[src/rtl/control_sequencer.sv]
// Hardwired fetch/decode/execute control unit: steps T-states and emits one
// register-transfer control pattern per state, decoded from state and IR.
module control_sequencer #(
    parameter int OPW = 5,
    parameter int RIW = 4
) (
    input  logic            clk,
    input  logic            clr,
    input  logic            start,
    input  logic            mem_rdy,
    input  logic [31:0]     instr_in,
    output logic            busy,
    output logic            done,
    output logic            illegal,
    output logic            mem_read,
    output logic            inc_pc,
    output logic [8:0]      bus_src,
    output logic [RIW-1:0]  rf_read_idx,
    output logic [9:0]      wr_en,
    output logic            RF_enable,
    output logic [RIW-1:0]  RF_write,
    output logic [12:0]     alu_sel
);

    typedef enum logic [2:0] {
        S_IDLE, S_T0, S_T1, S_T2, S_T3, S_T4, S_T5, S_T6
    } state_t;

    localparam logic [OPW-1:0] OP_MUL = OPW'(4);
    localparam logic [OPW-1:0] OP_DIV = OPW'(5);
    localparam logic [OPW-1:0] OP_NEG = OPW'(11);
    localparam logic [OPW-1:0] OP_NOT = OPW'(12);
    localparam logic [OPW-1:0] OP_IN  = OPW'(13);
    localparam logic [OPW-1:0] OP_OUT = OPW'(14);
    localparam logic [OPW-1:0] OP_NOP = OPW'(15);

    state_t      state_q, state_d;
    logic [31:0] ir_q, ir_d;

    logic [OPW-1:0] opcode;
    logic [RIW-1:0] ra, rb, rc;
    logic           op_unary, op_muldiv, op_illegal;
    logic [12:0]    alu_dec;
    state_t         state_final;
    logic           unused_ir_bits;

    assign opcode = ir_q[31 -: OPW];
    assign ra     = ir_q[31-OPW -: RIW];
    assign rb     = ir_q[31-OPW-RIW -: RIW];
    assign rc     = ir_q[31-OPW-2*RIW -: RIW];
    assign unused_ir_bits = ^ir_q[31-OPW-3*RIW:0];

    assign op_unary   = (opcode == OP_NEG) || (opcode == OP_NOT);
    assign op_muldiv  = (opcode == OP_MUL) || (opcode == OP_DIV);
    assign op_illegal = (opcode > OP_NOP);

    // Opcodes 0..12 map directly onto the one-hot ALU select bit positions.
    genvar gi;
    generate
        for (gi = 0; gi < 13; gi++) begin : g_alu_dec
            assign alu_dec[gi] = (opcode == OPW'(gi));
        end
    endgenerate

    // Start held in a final state chains straight into the next fetch.
    assign state_final = start ? S_T0 : S_IDLE;

    always_ff @(posedge clk) begin
        if (clr) begin
            state_q <= S_IDLE;
            ir_q    <= '0;
        end else begin
            state_q <= state_d;
            ir_q    <= ir_d;
        end
    end

    always_comb begin
        state_d     = state_q;
        ir_d        = ir_q;
        busy        = (state_q != S_IDLE);
        done        = 1'b0;
        illegal     = 1'b0;
        mem_read    = 1'b0;
        inc_pc      = 1'b0;
        bus_src     = '0;
        rf_read_idx = '0;
        wr_en       = '0;
        RF_enable   = 1'b0;
        RF_write    = '0;
        alu_sel     = '0;

        case (state_q)
            S_IDLE: if (start) state_d = S_T0;
            S_T0: begin
                bus_src[0] = 1'b1;
                wr_en[2]   = 1'b1;
                wr_en[7]   = 1'b1;
                inc_pc     = 1'b1;
                state_d    = S_T1;
            end
            S_T1: begin
                mem_read   = 1'b1;
                bus_src[6] = 1'b1;
                wr_en[0]   = 1'b1;
                if (mem_rdy) begin
                    wr_en[1] = 1'b1;
                    ir_d     = instr_in;
                    state_d  = S_T2;
                end
            end
            S_T2: begin
                if (op_illegal) begin
                    illegal = 1'b1;
                    state_d = state_final;
                end else if (opcode == OP_NOP) begin
                    done    = 1'b1;
                    state_d = state_final;
                end else if (op_unary) begin
                    state_d = S_T4;
                end else begin
                    state_d = S_T3;
                end
            end
            S_T3: begin
                if (opcode == OP_IN) begin
                    bus_src[2] = 1'b1;
                    RF_enable  = 1'b1;
                    RF_write   = ra;
                    done       = 1'b1;
                    state_d    = state_final;
                end else if (opcode == OP_OUT) begin
                    bus_src[8]  = 1'b1;
                    rf_read_idx = ra;
                    wr_en[3]    = 1'b1;
                    done        = 1'b1;
                    state_d     = state_final;
                end else begin
                    bus_src[8]  = 1'b1;
                    rf_read_idx = rb;
                    wr_en[9]    = 1'b1;
                    state_d     = S_T4;
                end
            end
            S_T4: begin
                bus_src[8]  = 1'b1;
                rf_read_idx = op_unary ? rb : rc;
                alu_sel     = alu_dec;
                wr_en[7]    = 1'b1;
                wr_en[6]    = op_muldiv;
                state_d     = S_T5;
            end
            S_T5: begin
                bus_src[6] = 1'b1;
                if (op_muldiv) begin
                    wr_en[5] = 1'b1;
                    state_d  = S_T6;
                end else begin
                    RF_enable = 1'b1;
                    RF_write  = ra;
                    done      = 1'b1;
                    state_d   = state_final;
                end
            end
            S_T6: begin
                bus_src[5] = 1'b1;
                wr_en[4]   = 1'b1;
                done       = 1'b1;
                state_d    = state_final;
            end
            default: state_d = S_IDLE;
        endcase
    end

endmodule

[config.mk]
export PLATFORM = asap7
export DESIGN_NAME = control_sequencer
export DESIGN_NICKNAME = d
export VERILOG_FILES = /design/src/rtl/control_sequencer.sv
export SDC_FILE = /design/constraint.sdc
export NUM_CORES = 1
export LEC_CHECK = 0
export BUFFER_PORTS_ARGS = -buffer_cell BUFx3_ASAP7_75t_R
export CORE_AREA = 3 3 12.4 12.6
export CORNER = TC
export DETAILED_ROUTE_END_ITERATION = 12
export DIE_AREA = 0 0 15.4 15.6
export PLACE_DENSITY_LB_ADDON = 0.05
export SLEW_MARGIN = 20
export SYNTH_ARGS = -nofsm -noshare
export SYNTH_HDL_FRONTEND = slang
export SYNTH_SLANG_ARGS = --single-unit
[constraint.sdc]
# times in ps, capacitances in fF
create_clock -name clk -period 520 [get_ports clk]
set_clock_uncertainty 20 [all_clocks]
set_input_delay 26 -clock clk [delete_from_list [all_inputs] [get_ports clk]]
set_output_delay 26 -clock clk [all_outputs]
set_load 1 [all_outputs]
-- After elaboration in Yosys (flattened, before gate mapping)
Index checks and enable logic that the tools add are counted.
- register bits: 35
- input bits: 36
- output and inout bits: 46
- logic and storage cells: 82
- order comparisons: 1
- equality and inequality tests: 24
- mux-type cells: 46
- reductions and logical operators: 9
- operator list (cell ; number):
    $eq 5x4->1 const B ; 8
    $mux 1 ; 26
    $pmux 3 s8 ; 1
    $mux 3 ; 7
    $eq 5x3->1 const B ; 4
    $mux 4 ; 5
    $pmux 4 s2 ; 2
    $mux 13 ; 1
    $eq 3x3->1 const B ; 4
    $eq 5x2->1 const B ; 2
    $eq 3x2->1 const B ; 2
    $eq 5x1->1 const B ; 1
    $gt 5x4->1 const B ; 1
    $logic_not 5->1 ; 1
    $ne 2x2->1 const B ; 2
    $pmux 1 s2 ; 2
    $pmux 1 s4 ; 1
    $reduce_and 2->1 ; 2
    $reduce_or 2->1 ; 2
    $eq 3x1->1 const B ; 1
    $logic_not 3->1 ; 1
    $reduce_bool 3->1 ; 1
    $logic_or 1x1->1 ; 2
    $mux 2 ; 1

-- Depth between registers and ports, before layout
Gate-level depths: netlist (run 1).
- word-level depth: 6
- gate-level depth with buffers: 7
- gate-level depth less buffers: 6

-- Worst setup path before layout (run 1)
OpenSTA, ideal clock, no wires.
- kind: register to output
- start point: register ir_q[31]
- end point: output port done
- arrival time: 211.2 ps
- required time: 474.0 ps
- setup slack: 262.8 ps
- stages on the path, launching flop included: 6
- path buffers: 1
- path through: DFFHQNx1 > BUFx3 > AND3x1 > AND2x2 > AND3x4 > OR3x2
- word-level cells in the longest chain between the ends: 4
- elaborated cells on any way between the ends: 13
- ends and longest elaborated chain (item ; RTL line ; text):
    start, declared ; 38 ; logic [31:0] ir_q, ir_d;
    start signal, assigned ; 74 ; ir_q <= ir_d;
    parallel branches: the longest is 3 deep, another holds $gt 5x4->1 ; -- ;
    $pmux 1 s4 (*) ; 93 ; case (state_q)
    end, declared ; 13 ; output logic done,
Every way passes the cells marked *.

-- Final worst setup path (run 1)
- start point: register state_q[1]
- end point: output port wr_en[1]
- word-level cells in the longest chain between the ends: 2
- ends and longest elaborated chain (item ; RTL line ; text):
    start, declared ; 37 ; state_t state_q, state_d;
    start signal, assigned ; 73 ; state_q <= state_d;
    $eq 3x2->1 ; 93 ;
    $mux 2 ; 93 ;
    end, declared ; 19 ; output logic [9:0] wr_en,
No other way between the ends.

==> summary.md, run 1 <==
| Metric | Value |
|---|---|
| Status | finished clean |
| Yosys top cell by area | DFFHQNx1 |
| Number of H-tree levels | 1 |
| Fin. Hold Viols | 0 |
| Crit path max-delay cell type | DFFHQNx1 |
| CP Class | reg -> out |
| R2R setup slack | 162 ps |
| WHS | 10.7 ps |
| Uppermost routed layer | M5 |
| CTS Buf Count | 3 |
| I/O pins | 82 |
| Delay-heaviest family, CP | simple AND/OR/NAND/NOR gates |
| Worst path cell trace | INVx1 -> AND3x1 -> NAND2x2 -> INVx1 -> BUFx3 |
| Startpoint types | flop |
| Worst Path Buf+Inv | 3 |
| Post-synthesis compound-gate area fraction | 0.218 |
| Worst Setup SP | state_q[1]$_SDFFE_PP0P_ |
| WL/cell | 2.13 µm |
| Final ANT Viol Nets | 0 |
| Synth area leaders | DFFHQNx1 (27%), NAND2x1 (15%), OA211x2 (9.7%) |
| Hold Crit Class | in -> reg |
| # rows | 34 |
| Area grow syn2layout | 37.6% |
| Die area | 240 µm² |
| Final wirelength | 719 µm |
| CP arrival | 360 ps |
| Pwr Density | 4730 nW/µm² |
| Shortest period the worst path allows | 406 ps |
| FF-to-FF Start | state_q[1]$_SDFFE_PP0P_ |
| Port Buffers | 61 |
| Nets | 306 |
| Starting Density | 0.252 |
| CP dominant cell by count | INVx1 |
| Clock tree buffer depth | 2 |
| Adder-Cell Fraction of Synth Area | 0 |
| Maximum achievable frequency | 2.46 GHz |
| Later-pin clock latency in the skew report | 48 ps |
| Core area | 85.8 µm² |
| M2 WL | 281 µm |
| Seq cells post-synth | 20 |
| Final cell utilization of the core | 0.347 |
| Leakage power | 32.2 nW |
| Hold depth | 3 |
| Residual DRC count | 0 |
| Congestion Overflow GR | 0 |
| Drt via density | 5.84 |
| Async SR Flop Fraction | 0 |
| DP HPWL | 580 µm |
| Count of cell types in the netlist | 30 |
| RSZ-0062 raised after global routing | false |
| Register area share after synthesis | 0.270 |
| Req. time, crit path | 474 ps |
| # clock sinks | 20 |
| Period utilization | 0.781 |
| Die width | 15.4 µm |
| Routed wl M3 | 310 µm |
| Crit end category | output pin |
| Synth Instances | 189 |
| CP Max Fanout | 31 |
| Largest family of logic cells by synthesized area | simple AND/OR/NAND/NOR gates |
| Setup violators final | 0 |
| First drt pass iteration count | 4 |
| Placed cell area | 27.0 µm² |
| Number of global-route vias before repair | 1896 |
| FF-to-FF End | ir_q[19]$_SDFFE_PP0P_ |
| Worst vdd ir | 1.01 mV |
| Syn_area_per_cell | 0.114 µm² |
| Max Cap Viol | 0 |
| Fraction of layout cells with a size suffix above 1 | 0.580 |
| Slew Viols, Final | 0 |
| Slew @ Worst Pin | 135 ps |
| Synth warn | 1 |
| CTS tree | done |
| First-pass GRT wire length | 1.07 mm |
| Post-synthesis simple-gate area fraction | 0.377 |
| Antenna fix cells | 0 |
| Routed wl M4 | 74 µm |
| Fin Setup TNS | 0 ps |
| XOR/XNOR Fraction of Synth Area | 0 |
| Initial DRC Count | 54 |
| Rel. slew slack | 0.577 |
| Fin area | 29.7 µm² |
| Largest net degree at the start of global routing | 32 |
| Placer Congestion | 0.517 |
| Top-area cell type share of the netlist area | 0.270 |
| R2R depth | 5 |
| Cell Area, Synth | 21.6 µm² |
| Clk slew on worst S/H paths | 39 ps |
| Design Power | 0.000141 W |
| Ys flop type | DFFHQNx1 |
| Crit path to | wr_en[1] |
| Worst path depth | 5 |
| Total number of vias | 1968 |
| Root buffer cell | BUFx2 |
| Die H | 15.6 µm |
| GRT Overall Usage | 0.0349 |
| Slowest stage delay, CP | 96 ps |
[per-stage QoR]
stage / worst slack, ps / cells
floorplan: 263 / 193
global placement: 168 / 299
detailed placement: 168 / 299
CTS: 112 / 337
global route: 94.4 / 337
finish: 114 / 337
[sequential cells by signal, indices dropped and copies added (netlist names)]
name	count
state_q	3
ir_q	17
[metal layers]
metal / track usage / vias to the layer above
M2: 0.0695 / 1036
M3: 0.0644 / 98
M7: 0 / -
M6: 0 / 0
M4: 0.0216 / 40
M1: - / 794
M5: 0.0159 / 0
[layout by cell type (no fill, tap or decap), drive strengths merged]
cell type,instances
AND3,19
NOR2,8
OR2,2
OAI21,1
AO22,1
OR3,2
NAND2,37
OA21,8
AND4,5
AO33,4
AO21,11
AND5,1
TIELO,5
AND2,14
OR4,1
BUF,98
OA211,18
DFFHQN,20
INV,14
[cell usage after synthesis, types with 3 or more instances]
library cell  instances
NAND2x1              36
DFFHQNx1             20
AND3x1               18
OA211x2              18
AND2x2               14
BUFx2                11
AO21x1               10
INVx1                10
NOR2x1                8
OA21x2                8
BUFx3                 7
AO33x2                4
AND4x2                3
BUFx6f                3
[final cells by class]
type	count	area (µm²)
clock buffers	3	0.219
clock inverters	1	0.0729
fillers	484	56.0
inverters	13	0.729
multi-input cells	132	12.9
flip-flops and latches	20	5.83
well taps	68	1.98
tie cells	5	0.219
repair buffers	95	7.81
[worst min path at each step]
stage / start / endpoint
2_1_floorplan: instr_in[15] / ir_q[15]$_SDFFE_PP0P_
3_3_place_gp: instr_in[26] / ir_q[26]$_SDFFE_PP0P_
3_5_place_dp: instr_in[28] / ir_q[28]$_SDFFE_PP0P_
4_1_cts: mem_rdy / ir_q[28]$_SDFFE_PP0P_
5_1_grt: mem_rdy / ir_q[28]$_SDFFE_PP0P_
6_report: mem_rdy / ir_q[28]$_SDFFE_PP0P_
[repair_timing]
action	CTS	global route
setup buffers	0	0
endpoints found under the hold margin	17	0
hold buffers	34	0
gates resized for setup	0	0
[worst min-delay path, delay by kind of cell]
| kind | cells | cell delay, ps |
|---|---|---|
| compound gates | 2 | 53 |
| buf+inv | 1 | 19 |
[logic make-up after synthesis]
logic type | after synthesis
AOI/OAI and AO/OA | 43
buffers and inverters | 36
DFF | 20
other | 1
and+or+nand+nor | 89
[power breakdown]
group / switching, W / internal (W)
sequential: 0.0000109 / 0.0000549
clock: 0.0000166 / 0.00000682
combinational: 0.0000221 / 0.0000295
No activity file was read; power rests on OpenSTA's default activity.
==> run 2, diff against run 1 <==
--- a/config.mk
+++ b/config.mk
@@ -5,11 +5,12 @@
 export SDC_FILE = /design/constraint.sdc
 export NUM_CORES = 1
 export LEC_CHECK = 0
+export ABC_AREA = 1
 export BUFFER_PORTS_ARGS = -buffer_cell BUFx3_ASAP7_75t_R
-export CORE_AREA = 3 3 12.4 12.6
+export CORE_AREA = 3 3 13.4 13.6
 export CORNER = TC
 export DETAILED_ROUTE_END_ITERATION = 12
-export DIE_AREA = 0 0 15.4 15.6
+export DIE_AREA = 0 0 16.4 16.6
 export PLACE_DENSITY_LB_ADDON = 0.05
 export SLEW_MARGIN = 20
 export SYNTH_ARGS = -nofsm -noshare
==> constraint.sdc (replaced) <==
# times in ps, capacitances in fF
create_clock -name clk -period 360 [get_ports clk]
set_clock_uncertainty 20 [all_clocks]
set_input_delay 18 -clock clk [delete_from_list [all_inputs] [get_ports clk]]
set_output_delay 18 -clock clk [all_outputs]
set_load 1 [all_outputs]
==> summary.md, run 2 <==
| Metric | Value |
|---|---|
| R2R depth | 8 (+3) |
| Rel. slew slack | 0.682 (+0.106) |
| Area grow syn2layout | 43.0% |
| DP HPWL | 631 µm (+8.7%) |
| Seq cells post-synth | 20 (unchanged) |
| Antenna fix cells | 0 (unchanged) |
| Biggest register | ir_q |
| Placed cell area | 31.7 µm² (+18%) |
| Design Power | 0.000210 W (+49%) |
| Leakage power | 37.6 nW (+17%) |
| Ys flop type | DFFHQNx1 |
| RSZ-0062 raised after global routing | false |
| Synth Instances | 212 (+12%) |
| Clk slew on worst S/H paths | 41 ps (+3 ps) |
| Startpoint types | flop |
| Fraction of layout cells with a size suffix above 1 | 0.521 (-0.0590) |
| Cell Area, Synth | 26.1 µm² (+21%) |
| FF-to-FF Start | state_q[1]$_SDFFE_PP0P_ |
| Hold Crit Start | mem_rdy |
| Top-area cell type share of the netlist area | 0.224 (-0.0460) |
| Clock tree buffer depth | 2 (unchanged) |
| Slew Viols, Final | 0 (unchanged) |
| Synth warn | 1 (unchanged) |
| Yosys top cell by area | DFFHQNx1 |
| Shortest period the worst path allows | 344 ps |
| Die area | 272 µm² (+13%) |
| Final cell utilization of the core | 0.350 (+0.00351) |
| WL/cell | 1.86 µm (-13%) |
| Fin Setup TNS | 0 ps (unchanged) |
| First-pass GRT wire length | 1.17 mm (+10%) |
| First drt pass iteration count | 4 (unchanged) |
| Die width | 16.4 µm (+6.5%) |
| Starting Density | 0.245 (-0.00706) |
| Req. time, crit path | 322 ps (-152 ps) |
| CTS tree | done |
| Drt via density | 5.31 (-9.0%) |
| Synth area leaders | DFFHQNx1 (22%), OAI21x1 (16%), AOI21x1 (9.4%) |
| GRT Overall Usage | 0.0340 (-0.000967) |
| Register area share after synthesis | 0.224 (-0.0460) |
| Synth cell count leaders | OAI21x1 (36), AOI21x1 (21), NOR2x1 (21) |
| Residual DRC count | 0 (unchanged) |
| Number of H-tree levels | 1 (unchanged) |
| Hold Crit Class | in -> reg |
| Root buffer cell | BUFx2 |
| Syn_area_per_cell | 0.123 µm² (+7.5%) |
| Nets | 371 (+21%) |
| Top-count cell post-synth | OAI21x1 |
| Later-pin clock latency in the skew report | 50 ps (+2 ps) |
| Hold depth | 4 (+1) |
| Fin. Hold Viols | 0 (unchanged) |
| Max Cap Viol | 0 (unchanged) |
| Placer Congestion | 0.510 (-1.4%) |
| Pwr Density | 5620 nW/µm² (+19%) |
| CP Max Fanout | 6 (-81%) |
| Multi-input logic area | 16.4 µm² (+27%) |
| Most frequent cells in the layout | BUFx3 (75), BUFx2 (65), OAI21x1 (36) |
| Maximum achievable frequency | 2.91 GHz |
| Most common cell after layout, fill and taps aside | BUFx3 |
| Status | finished clean |
| Place WS | 60.1 ps (-108 ps) |
| # rows | 38 (+12%) |
| Initial DRC Count | 22 (-59%) |
| Max reg flops | 17 (unchanged) |
| Filler instances | 618 (+28%) |
| Count of cell types in the netlist | 26 (-13%) |
| CTS Buf Count | 3 (unchanged) |
| Crit end category | output pin |
| Largest registers | ir_q: 17 flops, state_q: 3 flops |
| I/O pins | 82 (unchanged) |
| Worst vdd ir | 1.63 mV (+61%) |
| Core area | 106 µm² (+24%) |
| Total number of vias | 2178 (+11%) |
| Number of global-route vias before repair | 2156 (+14%) |
| Final wirelength | 763 µm (+6.1%) |
| Fin area | 37.3 µm² (+25%) |
| Fin worst setup slack | 16.4 ps (-97.4 ps) |
| CP Class | reg -> out |
| Period utilization | 0.954 |
| Async SR Flop Fraction | 0 (unchanged) |
| Slew @ Worst Pin | 102 ps (-33.8 ps) |
| Largest net degree at the start of global routing | 35 (+9.4%) |
| Die H | 16.6 µm (+6.4%) |
| CP arrival | 306 ps (-55 ps) |
| Sequential cell area | 5.89 µm² (+1.0%) |
| Port Buffers | 61 (unchanged) |
| Congestion Overflow GR | 0 (unchanged) |
| Final ANT Viol Nets | 0 (unchanged) |
| Setup violators final | 0 (unchanged) |
| # clock sinks | 20 (unchanged) |
| Worst Setup SP | ir_q[30]$_SDFFE_PP0P_ |
==> run 2: cell types whose count changed in the layout (fill, tap and decap cells not counted), sizes merged, moves of 5 or more <==
| cell | change |
|---|---|
| BUF | +42 |
| OAI21 | +35 |
| NOR2 | +23 |
| AOI21 | +21 |
| NAND2 | -21 |
| OA211 | -18 |
| NAND3 | +14 |
| AO21 | -10 |
| INV | +9 |
| AND2 | -7 |
| OA21 | -6 |
| AND4 | -5 |
==> run 2: layout make-up <==
class	instances	share of cell area
Tap cell	76	0.0595
Inverter	22	0.0325
Tie cell	5	0.00587
Clock inverter	1	0.00196
Sequential cell	20	0.158
Timing Repair Buffer	137	0.297
Clock buffer	3	0.00587
Multi-Input combinational cell	146	0.439
==> run 2: what timing repair did <==
item                                    4_1_cts  5_1_grt
endpoints found under the setup margin        4        9
pin swaps                                     0        0
endpoints found under the hold margin        20        0
setup buffers                                 0        8
gates resized for setup                       1        3
hold buffers                                 62        0
==> run 2: cells by family after synthesis <==
| family | synth area share |
|---|---|
| DFF | 0.224 |
| AOI/OAI and AO/OA | 0.266 |
| buffers and inverters | 0.147 |
| and+or+nand+nor | 0.361 |
| other | 0.00168 |
==> run 2: metrics by stage <==
stage / instances / hold slack [ps]
2_1_floorplan: 216 / -7.29
3_3_place_gp: 336 / 12.7
3_5_place_dp: 336 / 12.6
4_1_cts: 402 / 0.183
5_1_grt: 410 / 1.84
6_report: 410 / 3.05
==> run 2: critical path: stages, from the launching register on <==
cell and delay (ps):
DFFHQNx2 79, INVx1 16, NOR2x1 28, NAND2x2 21
NAND3x1 17, OA21x2 49, NOR2x2 17, BUFx3 21
==> run 2: final timing paths <==
| kind | slack, ps | end |
|---|---|---|
| worst max-delay path | 16 | RF_write[1] |
| worst min-delay path | 3 | ir_q[20]$_SDFFE_PP0P_ |
| worst max register to register | 63 | ir_q[19]$_SDFFE_PP0P_ |
| worst min register to register | 31 | ir_q[15]$_SDFFE_PP0P_ |
==> run 2: metal layers <==
metal / part of all wire / global-route usage / routed length [µm]
M7: 0 / 0 / 0
M6: 0 / 0 / 0
M5: 0.069 / 0.0142 / 53
M4: 0.11 / 0.0209 / 87
M3: 0.43 / 0.0608 / 325
M2: 0.39 / 0.0709 / 295
==> run 2: where the power goes <==
group          total (W)  leakage, nW  internal (W)  switching [W]
Clock          0.0000338        0.281    0.00000985      0.0000240
Combinational  0.0000904         32.7     0.0000434      0.0000469
Sequential     0.0000854         4.64     0.0000764     0.00000904
